### src/rtl/usr_shift_sequencer.sv
// Sequences an external universal shift register: load, paced serial shift, result return.
// Latency: done_valid 2 + n*(div+2) cycles after accept; start held off outside IDLE, result held until done_ready.
module usr_shift_sequencer #(
  parameter int WIDTH = 8,
  parameter int CNT_W = 4,
  parameter int DIV_W = 8
) (
  input  logic             clk,
  input  logic             reset,
  input  logic             start_valid,
  output logic             start_ready,
  input  logic [WIDTH-1:0] tx_data,
  input  logic             dir,
  input  logic [CNT_W-1:0] bit_count,
  input  logic [DIV_W-1:0] div,
  output logic [1:0]       usr_mode,
  output logic [WIDTH-1:0] usr_parallel_in,
  output logic             usr_serial_left,
  output logic             usr_serial_right,
  input  logic [WIDTH-1:0] usr_q,
  input  logic             sdi,
  output logic             sdo,
  output logic             bit_strobe,
  output logic             busy,
  output logic             done_valid,
  input  logic             done_ready,
  output logic [WIDTH-1:0] done_data
);

  typedef enum logic [2:0] {S_IDLE, S_LOAD, S_WAIT, S_SHIFT, S_DONE} state_t;

  state_t           state, state_nxt;
  logic [WIDTH-1:0] data_r;
  logic             dir_r;
  logic [DIV_W-1:0] div_r, div_cnt, div_cnt_nxt;
  logic [CNT_W-1:0] bits_r, bits_nxt;
  logic             accept;

  assign accept           = (state == S_IDLE) && start_valid;
  assign busy             = (state != S_IDLE);
  assign usr_serial_left  = sdi;
  assign usr_serial_right = sdi;

  always_ff @(posedge clk) begin
    if (reset) begin
      state   <= S_IDLE;
      data_r  <= '0;
      dir_r   <= 1'b0;
      div_r   <= '0;
      div_cnt <= '0;
      bits_r  <= '0;
    end else begin
      state   <= state_nxt;
      div_cnt <= div_cnt_nxt;
      bits_r  <= bits_nxt;
      if (accept) begin
        data_r <= tx_data;
        dir_r  <= dir;
        div_r  <= div;
      end
    end
  end

  always_comb begin
    state_nxt       = state;
    div_cnt_nxt     = div_cnt;
    bits_nxt        = bits_r;
    start_ready     = 1'b0;
    usr_mode        = 2'b00;
    usr_parallel_in = '0;
    sdo             = 1'b0;
    bit_strobe      = 1'b0;
    done_valid      = 1'b0;
    done_data       = '0;
    case (state)
      S_IDLE: begin
        start_ready = 1'b1;
        if (start_valid) begin
          state_nxt = S_LOAD;
          bits_nxt  = (bit_count == '0) ? CNT_W'(WIDTH) : bit_count;
        end
      end
      S_LOAD: begin
        usr_mode        = 2'b11;
        usr_parallel_in = data_r;
        div_cnt_nxt     = div_r;
        state_nxt       = S_WAIT;
      end
      S_WAIT: begin
        sdo = dir_r ? usr_q[0] : usr_q[WIDTH-1];
        if (div_cnt == '0) state_nxt = S_SHIFT;
        else               div_cnt_nxt = div_cnt - DIV_W'(1);
      end
      S_SHIFT: begin
        usr_mode   = dir_r ? 2'b10 : 2'b01;
        bit_strobe = 1'b1;
        sdo        = dir_r ? usr_q[0] : usr_q[WIDTH-1];
        bits_nxt   = bits_r - CNT_W'(1);
        if (bits_r == CNT_W'(1)) begin
          state_nxt = S_DONE;
        end else begin
          state_nxt   = S_WAIT;
          div_cnt_nxt = div_r;
        end
      end
      S_DONE: begin
        // The register sits in hold here, so usr_q is a stable result.
        done_valid = 1'b1;
        done_data  = usr_q;
        if (done_ready) state_nxt = S_IDLE;
      end
      default: state_nxt = S_IDLE;
    endcase
  end

endmodule

### config.mk
export PLATFORM = ihp-sg13g2
export DESIGN_NAME = usr_shift_sequencer
export DESIGN_NICKNAME = d
export VERILOG_FILES = /design/src/rtl/usr_shift_sequencer.sv
export SDC_FILE = /design/constraint.sdc
export NUM_CORES = 1
export LEC_CHECK = 0
export BUFFER_PORTS_ARGS = -buffer_cell sg13g2_buf_2
export CAP_MARGIN = 40
export CELL_PAD_IN_SITES_DETAIL_PLACEMENT = 2
export CELL_PAD_IN_SITES_GLOBAL_PLACEMENT = 2
export CORE_MARGIN = 20
export CORE_UTILIZATION = 33
export CTS_CLUSTER_DIAMETER = 100
export DETAILED_ROUTE_END_ITERATION = 12
export PLACE_DENSITY_LB_ADDON = 0.1
export RECOVER_POWER = 25
export SYNTH_ARGS = -nofsm -noshare
export SYNTH_HDL_FRONTEND = slang
export SYNTH_SLANG_ARGS = --single-unit
### constraint.sdc
create_clock -name clk -period 1.5 [get_ports clk]
set_clock_uncertainty 0.2 [all_clocks]
set_input_delay 0.15 -clock clk [delete_from_list [all_inputs] [get_ports clk]]
set_output_delay 0.15 -clock clk [all_outputs]
set_load 0.005 [all_outputs]
# [After elaboration in Yosys (flattened, before gate mapping)]
# Cells that the tools add are included.
[op_classes] addsub=2 n_mul=0 n_div=0 order_cmp=0 n_eq_ne=10 shifts=0 muxes=20 bitwise_logic=0 n_reduce_logical=11
[op_table] op="$mux W8" count=4
[op_table] op="$pmux W8 S3" count=1
[op_table] op="$pmux W3 S5" count=1
[op_table] op="$mux W3" count=4
[op_table] op="$ne A2 B2 Y1 const B" count=5
[op_table] op="$logic_not A8 Y1" count=1
[op_table] op="$mux W4" count=2
[op_table] op="$pmux W4 S2" count=1
[op_table] op="$sub A8 B1 Y8 const B" count=1
[op_table] op="$eq A3 B2 Y1 const B" count=2
[op_table] op="$reduce_and A3 Y1" count=2
[op_table] op="$reduce_bool A3 Y1" count=2
[op_table] op="$mux W1" count=5
[op_table] op="$eq A4 B1 Y1 const B" count=1
[op_table] op="$logic_not A4 Y1" count=1
[op_table] op="$pmux W2 S2" count=1
[op_table] op="$sub A4 B1 Y4 const B" count=1
[op_table] op="$eq A3 B1 Y1 const B" count=1
[op_table] op="$eq A3 B3 Y1 const B" count=1
[op_table] op="$logic_not A3 Y1" count=1
[op_table] op="$mux W2" count=1
[op_table] op="$reduce_and A2 Y1" count=1
[op_table] op="$reduce_bool A2 Y1" count=1
[op_table] op="$reduce_or A2 Y1" count=1
[op_table] op="$logic_and A1 B1 Y1" count=1
[totals] ff_bits=32 latchBits=0 ramBits=0 rom_bits=0 inputBits=34 output_inout_bits=25 wordCells=49 n_memories=0

# [Depth between registers and ports, before layout]
# Gate-level depths: netlist (run 1).
[depth] depth_word=4 depth_mapped=7 depth_no_buf=6

# [Worst setup path before layout (run 1)]
# Ideal clock, no wire load.
[synth_timing] path_type="reg-to-reg" startpoint="register state[1]" endpoint="register bits_r[3]" setup_time_ns=0.126 arrival_ns=0.918 required_time_ns=1.174 setup_slack_ns=0.256 path_stages_with_launch=7 n_path_buf=1 period_less_slack_ns=1.244 path_cell_list="dfrbpq_1 > buf_8 > nor2b_1 > nand2_2 > nor4_1 > mux2_1 > a21oi_1"
[synth_via] elab_chain_cells=3 word_cells_on_any_way=6 cone_classes="2 x eq/ne; 1 x mux; 3 x reduce/logical"
[synth_rtl] item="start, declared" line_no="32" text="state_t state, state_nxt;"
[synth_rtl] item="start signal, assigned" line_no="53" text="state <= state_nxt;"
[synth_rtl] item="$eq A3 B2 Y1 or $logic_not A3 Y1 (tied branches)" line_no="75" text="case (state)"
[synth_rtl] item="$reduce_bool A2 Y1 (no source line) or $ne A2 B2 Y1 (tied branches)"
[synth_rtl] item="$reduce_and A2 Y1 (no source line)"
[synth_rtl] item="end signal, assigned" line_no="55" text="bits_r <= bits_nxt;"
[synth_rtl] item="end, declared" line_no="36" text="logic [CNT_W-1:0] bits_r, bits_nxt;"
# Parallel ways exist; a longest one is shown, timed or not.
# A chain may end at the register's enable or synchronous reset.

# [Final worst setup path (run 1)]
[layout_timing] startpoint="register state[1]" endpoint="output bit_strobe"
[layout_via] elab_chain_cells=2
[layout_rtl] item="$eq A3 B2 Y1" line_no="75"
[layout_rtl] item="$mux W1" line_no="75"
[layout_rtl] item="end, declared" line_no="23" text="output logic bit_strobe,"
# Every way passes these cells.

==> results of run 1 <==
cells by family (layout without fill, tap and decap cells):
logic type             count (synthesis)  in the layout  synth area share
AND/OR/NAND/NOR                      111            111             0.286
AO/OA/AOI/OAI                         47             47             0.132
flip-flops                            32             32             0.472
buffers and inverters                 19            111            0.0629
multiplexers                           8              8            0.0443
other                                  1             32           0.00219
power groups by stage:
stage          logic, mW  clock network [mW]  registers, mW
2_1_floorplan      0.218                   0           1.27
3_3_place_gp       0.298                   0           1.28
3_5_place_dp       0.304                   0           1.28
4_1_cts            0.345               0.449           1.27
5_1_grt            0.397               0.483           1.27
6_report           0.357               0.438           1.27
repair_timing:
| action | 4_1_cts | 5_1_grt |
|---|---|---|
| setup buffers | 0 | 1 |
| hold endpoints to repair | 23 | 0 |
| gates resized for setup | 2 | 5 |
| pin swaps | 0 | 1 |
| hold buffers | 24 | 0 |
| endpoints found under the setup margin | 8 | 15 |
state kept, by name, indices dropped and copies added, names as in the netlist:
signal	count
state	3
bits_r	4
data_r	8
div_r	8
div_cnt	8
dir_r	1
through the flow:
| step | total power [mW] | worst slack, ns | util | cell area (um2) |
|---|---|---|---|---|
| global placement | 1.58 | 0.0776 | 0.423 | 3990 |
| CTS | 2.06 | 0.00844 | 0.478 | 4510 |
| floorplan | 1.49 | 0.256 | - | 3540 |
| detailed placement | 1.59 | 0.0691 | 0.423 | 3990 |
| global route | 2.15 | 0.0000610 | 0.482 | 4550 |
| finish | 2.06 | 0.105 | 0.482 | 4550 |
cell usage after synthesis (all sizes together):
| master | number | area share |
|---|---|---|
| nand2b | 5 | 0.014 |
| a221oi | 1 | 0.0044 |
| nor3 | 3 | 0.010 |
| or4 | 3 | 0.014 |
| and2 | 20 | 0.055 |
| nand3 | 2 | 0.0055 |
| nand4 | 2 | 0.0066 |
| inv | 4 | 0.0066 |
| and3 | 1 | 0.0038 |
| dfrbpq | 32 | 0.47 |
| a22oi | 1 | 0.0033 |
| mux2 | 8 | 0.044 |
| a21oi | 34 | 0.095 |
| nor2b | 2 | 0.0055 |
| nand2 | 49 | 0.11 |
| nor2 | 19 | 0.043 |
| nor4 | 5 | 0.020 |
| tiehi | 1 | 0.0022 |
| o21ai | 11 | 0.030 |
| buf | 15 | 0.056 |
worst max-delay path, cell delays in order (launching register included):
cell and delay, ns:
dfrbpq_1 0.24, nor2b_1 0.15, nand2_1 0.17, inv_1 0.14, buf_2 0.12
metal layers:
metal,part of all wire,track usage,vias to the layer above
Metal5,0,0,-
Metal4,0.0021,0,0
Metal3,0.46,0.0999,4
Metal2,0.54,0.156,798
Metal1,-,-,968
final timing paths:
kind	start	endpoint	slack, ns
min reg2reg	state[0]$_SDFFE_PP0P_	state[0]$_SDFFE_PP0P_	0.1
max	state[1]$_SDFFE_PP0P_	bit_strobe	0.11
max reg2reg	state[2]$_SDFFE_PP0P_	div_cnt[1]$_SDFFE_PP0P_	0.12
min	state[0]$_SDFFE_PP0P_	state[0]$_SDFFE_PP0P_	0.1
layout make-up:
type | count | share of cell area
clock buffer | 9 | 0.0287
inverter | 4 | 0.00478
multi-input combinational | 166 | 0.341
timing repair buffer | 98 | 0.230
sequential | 32 | 0.345
tie | 32 | 0.0510
==> summary.md, run 1 <==
| Metric | Value |
|---|---|
| WL Metal2 | 4.63 mm |
| Placed Cells | 307 |
| Metal3 Routed Length | 3.91 mm |
| Final setup fails | 0 |
| CP startpoint kind | register |
| Internal power | 1.63 mW |
| Reg2Reg Depth | 6 |
| Worst-path clk slew | 0.04 ns |
| Tap cells | 0 |
| Final Hold Slack | 0.0972 ns |
| Most common cell after layout, fill and taps aside | buf_2 |
| First-pass DRT Iterations | 4 |
| Slew @ Worst Pin | 0.232 ns |
| Max-slew violations | 0 |
| Synth Warn # | 1 |
| Via count | 1770 |
| Worst path required time | 1.15 ns |
| Combinational power share | 0.173 |
| CTS tree | built |
| Wire per inst | 25.1 um |
| Distinct cells, synth | 30 |
| Final wirelength | 8.56 mm |
| Share of layout cells above drive strength 1 | 0.220 |
| Leak | 320 nW |
| GRT Overall Usage | 0.0623 |
| Mean number of vias per cell | 5.19 |
| Largest net degree at the start of global routing | 9 |
| Core box area | 9430 um2 |
| Switching Fraction | 0.211 |
| CTS buffer count | 9 |
| Upper clock frequency limit | 717 MHz |
| Mapped Cells | 218 |
| Port Buffers | 55 |
| Hold Crit Class | reg -> reg |
| Clock power share | 0.212 |
| H-tree level count | 3 |
| Total die area | 19700 um2 |
| Nets@finish | 377 |
| Maximum fanout along the worst path | 7 |
| Storage cell area | 1570 um2 |
| First-pass GRT wire length | 13.4 mm |
| RD Place Congestion | 0.529 |
| Max IR drop VDD | 4.56 mV |
| Hold Vio Cnt, Final | 0 |
| Fillers | 640 |
| Setup crit end kind | primary output |
| DP Wirelength | 6.35 mm |
| Ant. Diodes | 0 |
| Max-fanout violation count | 0 |
| Crit path DAT | 1.04 ns |
| Starting Density | 0.352 |
| PwrDens | 454 nW/um2 |
| Seq/Total Area, Yosys | 0.472 |
| Congestion Overflow GR | 0 |
| I/O pins | 59 |
| Headroom to the max-slew limit | 0.907 |
| WS Path Type | reg -> out |
| DRT iter0 DRCs | 84 |
| RSZ-0062 raised after global routing | false |
| Max Cap Viol | 0 |
| Worst-Skew Late Latency | 0.23 ns |
| Remaining DRCs | 0 |
| Maximum clock insertion buffer count | 2 |
| Layout area overhead | 37.1% |
| Num rows | 25 |
| Tcrit/Tclk final | 0.930 |
| Die W | 140 um |
| TNS Setup | 0 ns |
| Clock Tree Root | buf_4 |
| Status | finished, final reports clean |
| Vias in the first global route | 2067 |
| CTS Sinks | 32 |
| Post-Layout Cell Count | 341 |
| Most frequent cells in the layout | 52 x buf_2, 48 x nand2_1, 33 x a21oi_1 |
| Area occupied by multi-input gates | 1550 um2 |
| Routed wire length on Metal4 | 18 um |
| Sequential power share | 0.615 |
| Flops & latches, synth | 32 |
| Sw Pwr | 0.435 mW |
| Post-DRT Antenna Nets | 0 |
| Initial antenna violation count | 0 |
| Post-Syn Area | 3320 um2 |
| Die Y | 140 um |
| Worst hold stages | 1 |
| Min Tclk post-route | 1.39 ns |
| Syn_area_per_cell | 15.2 um2 |
Power figures use the tool's default switching activity.
==> run 2, diff against run 1 <==
ABC_AREA = 1   (was default)
CORE_UTILIZATION = 31   (was 33)
==> run 2 against run 1 <==
Effect of this change:
- global-route usage shrank 0.50 points
- highest routed layer unchanged
- maximum frequency shrank 0.67%
- largest cell class unchanged
- power is 19% higher
- sequential cell count is the same
- synthesized area shrank 2.1%
- register-to-register slack worse by 0.02 ns
- final area hardly changed
- sequential share of layout area shrank 0.054 points
- die area rose by 3.0%
- sequential power rose by 9%
- clock power down 4%
- non-clock buffer count shrank 1
==> summary.md, run 2 <==
| Metric | Value |
|---|---|
| DP Wirelength | 6.40 mm (+0.91%) |
| Distinct cells, synth | 24 (-20%) |
| Post-DRT Antenna Nets | 0 (unchanged) |
| Wire per inst | 22.6 um (-9.8%) |
| First-pass GRT wire length | 12.6 mm (-5.8%) |
| Status | finished, final reports clean |
| Synth area leader | dfrbpq_1 |
| Headroom to the max-slew limit | 0.889 (-0.0183) |
| WS Path Type | reg -> reg |
| Yosys top cell area share | 0.483 (+0.0103) |
| CTS tree | built |
| Worst path required time | 1.41 ns (+0.26 ns) |
| Remaining DRCs | 0 (unchanged) |
| Final Hold Slack | 0.0349 ns (-0.0623 ns) |
| DRT iter0 DRCs | 72 (-14%) |
| Reg2Reg Depth | 9 (+3) |
| Post-Layout Cell Count | 368 (+7.9%) |
| PwrDens | 540 nW/um2 (+19%) |
| H-tree level count | 3 (unchanged) |
| Final wirelength | 8.33 mm (-2.7%) |
| Maximum fanout along the worst path | 6 (-1) |
| Starting Density | 0.325 (-0.0270) |
| Crit path DAT | 1.31 ns (+0.27 ns) |
| Worst-Skew Late Latency | 0.23 ns (about the same) |
| Via count | 1822 (+2.9%) |
| Final Util | 0.455 (-0.0271) |
| CP startpoint kind | register |
| Seq/Total Area, Yosys | 0.483 (+0.0103) |
| CTS buffer count | 9 (unchanged) |
| Top Registers | data_r: 8 flops, div_cnt: 8 flops, div_r: 8 flops |
| Max-fanout violation count | 0 (unchanged) |
| Syn_area_per_cell | 13.5 um2 (-11%) |
| Port Buffers | 55 (unchanged) |
| Largest net degree at the start of global routing | 9 (unchanged) |
| Most frequent cells in the layout | 55 x buf_2, 44 x nor2_1, 39 x inv_1 |
| Core box area | 10000 um2 (+6.0%) |
| First-pass DRT Iterations | 4 (unchanged) |
| GRT Overall Usage | 0.0573 (-0.00501) |
| Most common cell in the synthesized netlist | nor2_1 |
| Maximum clock insertion buffer count | 2 (unchanged) |
| Clock Tree Root | buf_4 |
| Hold Vio Cnt, Final | 0 (unchanged) |
| Nets@finish | 404 (+7.2%) |
| CTS Sinks | 32 (unchanged) |
| Max IR drop VDD | 5.68 mV (+25%) |
| Worst hold stages | 5 (+4) |
| Top_reg_cell synth | dfrbpq_1 |
| Total die area | 20300 um2 (+3.0%) |
| Hold Crit Class | in -> reg |
| Final WS setup | 0.0960 ns (-0.00939 ns) |
| Share of layout cells above drive strength 1 | 0.212 (-0.00798) |
| Flops & latches, synth | 32 (unchanged) |
| Commonest cells in the netlist | 47 x nor2_1, 41 x inv_1, 38 x a21oi_1 |
| Upper clock frequency limit | 712 MHz (-0.67%) |
| Vias in the first global route | 2022 (-2.2%) |
| WL Metal2 | 4.62 mm (-0.26%) |
| Synth area leaders | dfrbpq_1 48%, a21oi_1 11%, nor2_1 11% |
| Placement Setup Slack | 0.0291 ns (-0.0400 ns) |
| Post-Syn Area | 3250 um2 (-2.1%) |
| Ant. Diodes | 0 (unchanged) |
| Leak | 351 nW (+9.6%) |
| Mapped Cells | 241 (+11%) |
| I/O pins | 59 (unchanged) |
| Setup crit end kind | register |
| Congestion Overflow GR | 0 (unchanged) |
| Initial antenna violation count | 0 (unchanged) |
| Slew @ Worst Pin | 0.278 ns (+0.0458 ns) |
| Synth Warn # | 1 (unchanged) |
| Worst-path clk slew | 0.04 ns (about the same) |
| Num rows | 26 (+4.0%) |
| Routed wire length on Metal4 | 4 um (-78%) |
| Max Cap Viol | 0 (unchanged) |
| Min Tclk post-route | 1.40 ns (+0.00939 ns) |
| Most common cell after layout, fill and taps aside | buf_2 |
| Tot Pwr | 2.46 mW (+19%) |
| Tap cells | 0 (unchanged) |
| Final setup fails | 0 (unchanged) |
| Placed Cells | 333 (+8.5%) |
| Max-slew violations | 0 (unchanged) |
| Layout area overhead | 40.2% |
| Die Y | 142 um (+1.5%) |
| RD Place Congestion | 0.535 (+1.1%) |
| Metal3 Routed Length | 3.71 mm (-5.2%) |
| Tcrit/Tclk final | 0.936 (+0.00626) |
| Die W | 142 um (+1.5%) |
| Mean number of vias per cell | 4.95 (-4.6%) |
-- run 2: timing repair --
action	4_1_cts	5_1_grt
cloned	0	0
setup endpoints to repair	1	34
setup buffers	0	5
resized for setup	1	12
hold buffers	21	0
pin swaps	0	1
endpoints found under the hold margin	22	0
-- run 2: per-layer routing --
layer   part of all wire  GRT usage
Metal5                 0          0
Metal4           0.00048   0.000234
Metal3              0.44     0.0907
Metal2              0.55      0.145
-- run 2: layout make-up --
type | count | area, um2
clock buffer | 9 | 131
multi-input combinational | 157 | 1370
sequential | 32 | 1570
timing repair buffer | 97 | 1030
tie | 32 | 232
fill | 709 | 5450
inverter | 41 | 227
-- run 2: report_power, final --
part / total [mW] / internal [mW] / switching (mW)
sequential: 1.39 / 1.34 / 0.0518
combinational: 0.651 / 0.279 / 0.372
clock: 0.420 / 0.219 / 0.201
total: 2.46 / 1.83 / 0.625
-- run 2: logic make-up (layout without fill, tap and decap cells) --
| family | Yosys count | count (layout) | synth area share |
|---|---|---|---|
| XOR/XNOR | 1 | 1 | 0.00447 |
| flip-flops | 32 | 32 | 0.483 |
| other | 1 | 32 | 0.00223 |
| AO/OA/AOI/OAI | 70 | 70 | 0.198 |
| AND/OR/NAND/NOR | 86 | 86 | 0.213 |
| buffers and inverters | 51 | 147 | 0.100 |
-- run 2: worst max-delay path: stages (launching register included) --
cell      delay [ns]
dfrbpq_1        0.20
nor2_2          0.09
nand4_1         0.16
nor3_2          0.11
nand3_1         0.16
nand2_2         0.10
buf_1           0.09
nand2_1         0.04
nor2b_1         0.08
nor2b_1         0.05
-- run 2: worst paths after layout --
check / start / end / slack, ns
setup / recovery: div_cnt[1]$_SDFFE_PP0P_ / div_cnt[7]$_SDFFE_PP0P_ / 0.1
hold / removal: bit_count[0] / bits_r[0]$_SDFFE_PP0P_ / 0.03
setup reg to reg: div_cnt[1]$_SDFFE_PP0P_ / div_cnt[7]$_SDFFE_PP0P_ / 0.1
hold reg to reg: data_r[7]$_SDFFE_PP0P_ / data_r[7]$_SDFFE_PP0P_ / 0.09
-- run 2: per-stage QoR --
stage	cell area, um2	setup TNS, ns
final	4550	0
after global routing	4550	-0.0763
after CTS	4480	0
after detailed placement	4000	0
after global placement	4000	0
after floorplan	3470	0
==> run 3, diff against run 2 <==
PLACE_DENSITY = 0.79   (was default)
PLACE_DENSITY_LB_ADDON = default   (was 0.1)
==> run 3 against run 2 <==
Effect of this change:
- global-route usage increased by 0.066 points
- worst hold slack got worse by 0.021 ns
- combinational power increased by 3%
- power increased by 1.0%
==> summary.md, run 3 (synthesis results as in run 2) <==
| Metric | Value |
|---|---|
| First-pass DRT Iterations | 4 (unchanged) |
| Hold_sp | done_ready |
| Max IR drop VDD | 5.85 mV (+3.1%) |
| Worst path required time | 1.41 ns (about the same) |
| Most frequent CP cell | nor2_1 |
| Maximum clock insertion buffer count | 2 (unchanged) |
| Crit-path max cell delay | 0.37 ns (+0.17 ns) |
| H-tree level count | 3 (unchanged) |
| Status | finished, final reports clean |
| Worst path buffer plus inverter count | 2 (+1) |
| Nets@finish | 412 (+2.0%) |
| Worst-Skew Late Latency | 0.23 ns (about the same) |
| Hold Crit Class | in -> reg |
| Most frequent cells in the layout | 57 x buf_2, 46 x nor2_1, 39 x inv_1 |
| Fillers | 710 (+0.14%) |
| RD Place Congestion | 0.524 (-2.0%) |
| Initial antenna violation count | 0 (unchanged) |
| GRT Overall Usage | 0.0579 (+0.000658) |
| WHS Endpoint | state[0]$_SDFFE_PP0P_ |
| Hold Vio Cnt, Final | 0 (unchanged) |
| Congestion Overflow GR | 0 (unchanged) |
| Remaining DRCs | 0 (unchanged) |
| Min Tclk post-route | 1.41 ns (+0.00331 ns) |
| Delay-heaviest family, CP | buffers and inverters |
| Worst r2r dst | state[2]$_SDFFE_PP0P_ |
| Clock Tree Root | buf_4 |
| RSZ-0062 raised after global routing | true |
| Upper clock frequency limit | 711 MHz (-0.24%) |
| Vias in the first global route | 1990 (-1.6%) |
| DRT iter0 DRCs | 103 (+43%) |
| Slew @ Worst Pin | 0.206 ns (-0.0714 ns) |
| Worst-path clk slew | 0.04 ns (about the same) |
| Reg2Reg Depth | 6 (-3) |
| Reg2reg start | state[1]$_SDFFE_PP0P_ |
| CTS tree | built |
| R2R setup slack | 0.09 ns (about the same) |
| Most common cell after layout, fill and taps aside | buf_2 |
| First-pass GRT wire length | 12.9 mm (+1.7%) |
| PwrDens | 541 nW/um2 (about the same) |
| TNS Setup | 0 ns (unchanged) |
| Num rows | 26 (unchanged) |
| Post-DRT Antenna Nets | 0 (unchanged) |
| Maximum fanout along the worst path | 6 (unchanged) |
| Headroom to the max-slew limit | 0.918 (+0.0285) |
| Tcrit/Tclk final | 0.938 (+0.00221) |
| Share of layout cells above drive strength 1 | 0.207 (-0.00451) |
| CTS buffer count | 9 (unchanged) |
| Die Y | 142 um (unchanged) |
| CTS Sinks | 32 (unchanged) |
| Worst hold stages | 5 (unchanged) |
| Mean number of vias per cell | 4.88 (-1.4%) |
| Top Registers | data_r: 8 flops, div_cnt: 8 flops, div_r: 8 flops |
| Ant. Diodes | 0 (unchanged) |
| Port Buffers | 55 (unchanged) |
| Die W | 142 um (unchanged) |
| Total die area | 20300 um2 (unchanged) |
| Max Cap Viol | 0 (unchanged) |
| Max-fanout violation count | 0 (unchanged) |
| Crit path cell chain | nor2_1, inv_1, nor2_1, nand2_1, a21oi_1, dlygate4sd3_1 |
| Final setup fails | 0 (unchanged) |
| Crit path DAT | 1.32 ns (about the same) |
| CP startpoint kind | register |
| Leak | 348 nW (-0.71%) |
| Final Util | 0.460 (+0.00435) |
| Final wirelength | 8.55 mm (+2.6%) |
| Max-slew violations | 0 (unchanged) |
| Tap cells | 0 (unchanged) |
| DP Wirelength | 6.37 mm (-0.49%) |
| Core box area | 10000 um2 (unchanged) |
| WS Path Type | reg -> reg |
| Via count | 1836 (+0.77%) |
| Layout area overhead | 41.5% |
| Slowest CP cell | dlygate4sd3_1 |
| Largest net degree at the start of global routing | 9 (unchanged) |
| Setup crit end kind | register |
| Starting Density | 0.325 (unchanged) |
| Final Hold Slack | 0.0143 ns (-0.0206 ns) |
| I/O pins | 59 (unchanged) |
| Wire per inst | 22.7 um (+0.46%) |
run 3: cell count changes in the layout (fill, tap and decap cells not counted), sizes merged:
| cell | change |
|---|---|
| buf | +8 |
run 3: worst max-delay path by stage:
| stage | from | cells after the start | to |
|---|---|---|---|
| after floorplan | div_cnt[0]$_SDFFE_PP0P_ | 9 | div_cnt[5]$_SDFFE_PP0P_ |
| after global placement | state[1]$_SDFFE_PP0P_ | 9 | data_r[1]$_SDFFE_PP0P_ |
| after detailed placement | state[1]$_SDFFE_PP0P_ | 9 | div_r[2]$_SDFFE_PP0P_ |
| after CTS | state[1]$_SDFFE_PP0P_ | 9 | data_r[3]$_SDFFE_PP0P_ |
| after global routing | div_cnt[0]$_SDFFE_PP0P_ | 9 | div_cnt[4]$_SDFFE_PP0P_ |
| final | state[1]$_SDFFE_PP0P_ | 6 | state[2]$_SDFFE_PP0P_ |
run 3: report_power, final:
part           switching, mW  internal (mW)
Sequential            0.0494           1.34
Combinational          0.380          0.289
Clock                  0.210          0.219
run 3: area by class of cell:
type                    instances  area [um2]  area share
tie cells                      32         232      0.0505
flip-flops and latches         32        1570       0.342
clock buffers                   9         131      0.0284
multi-input cells             157        1360       0.295
inverters                      41         227      0.0493
repair buffers                105        1080       0.235
run 3: through the flow:
step	setup slack, ns	instance area [um2]	total power [mW]	cells
detailed placement	-0.0240	4020	1.99	335
finish	0.0927	4600	2.49	376
global route	-0.0328	4600	2.64	376
CTS	0.0125	4500	2.46	365
global placement	0.0959	4020	1.96	335
floorplan	0.154	3470	1.77	272
run 3: worst reg2reg max path, delay by kind of cell (launching register included):
kind                   cells  stage delay, ns
AND/OR/NAND/NOR            3            0.35
flip-flops                 1            0.22
AO/OA/AOI/OAI              1            0.09
buffers and inverters      2            0.44
run 3: timing repair:
item / CTS / global route
gates resized for setup: 3 / 8
hold buffers: 21 / 0
hold endpoints to repair: 23 / 0
setup buffers: 0 / 11
setup endpoints to repair: 12 / 31
pin swaps: 0 / 4
run 3: per-layer routing:
layer,global-route usage,wire (um)
Metal3,0.0877,3540
Metal4,0,41
Metal5,0,0
Metal2,0.152,4970
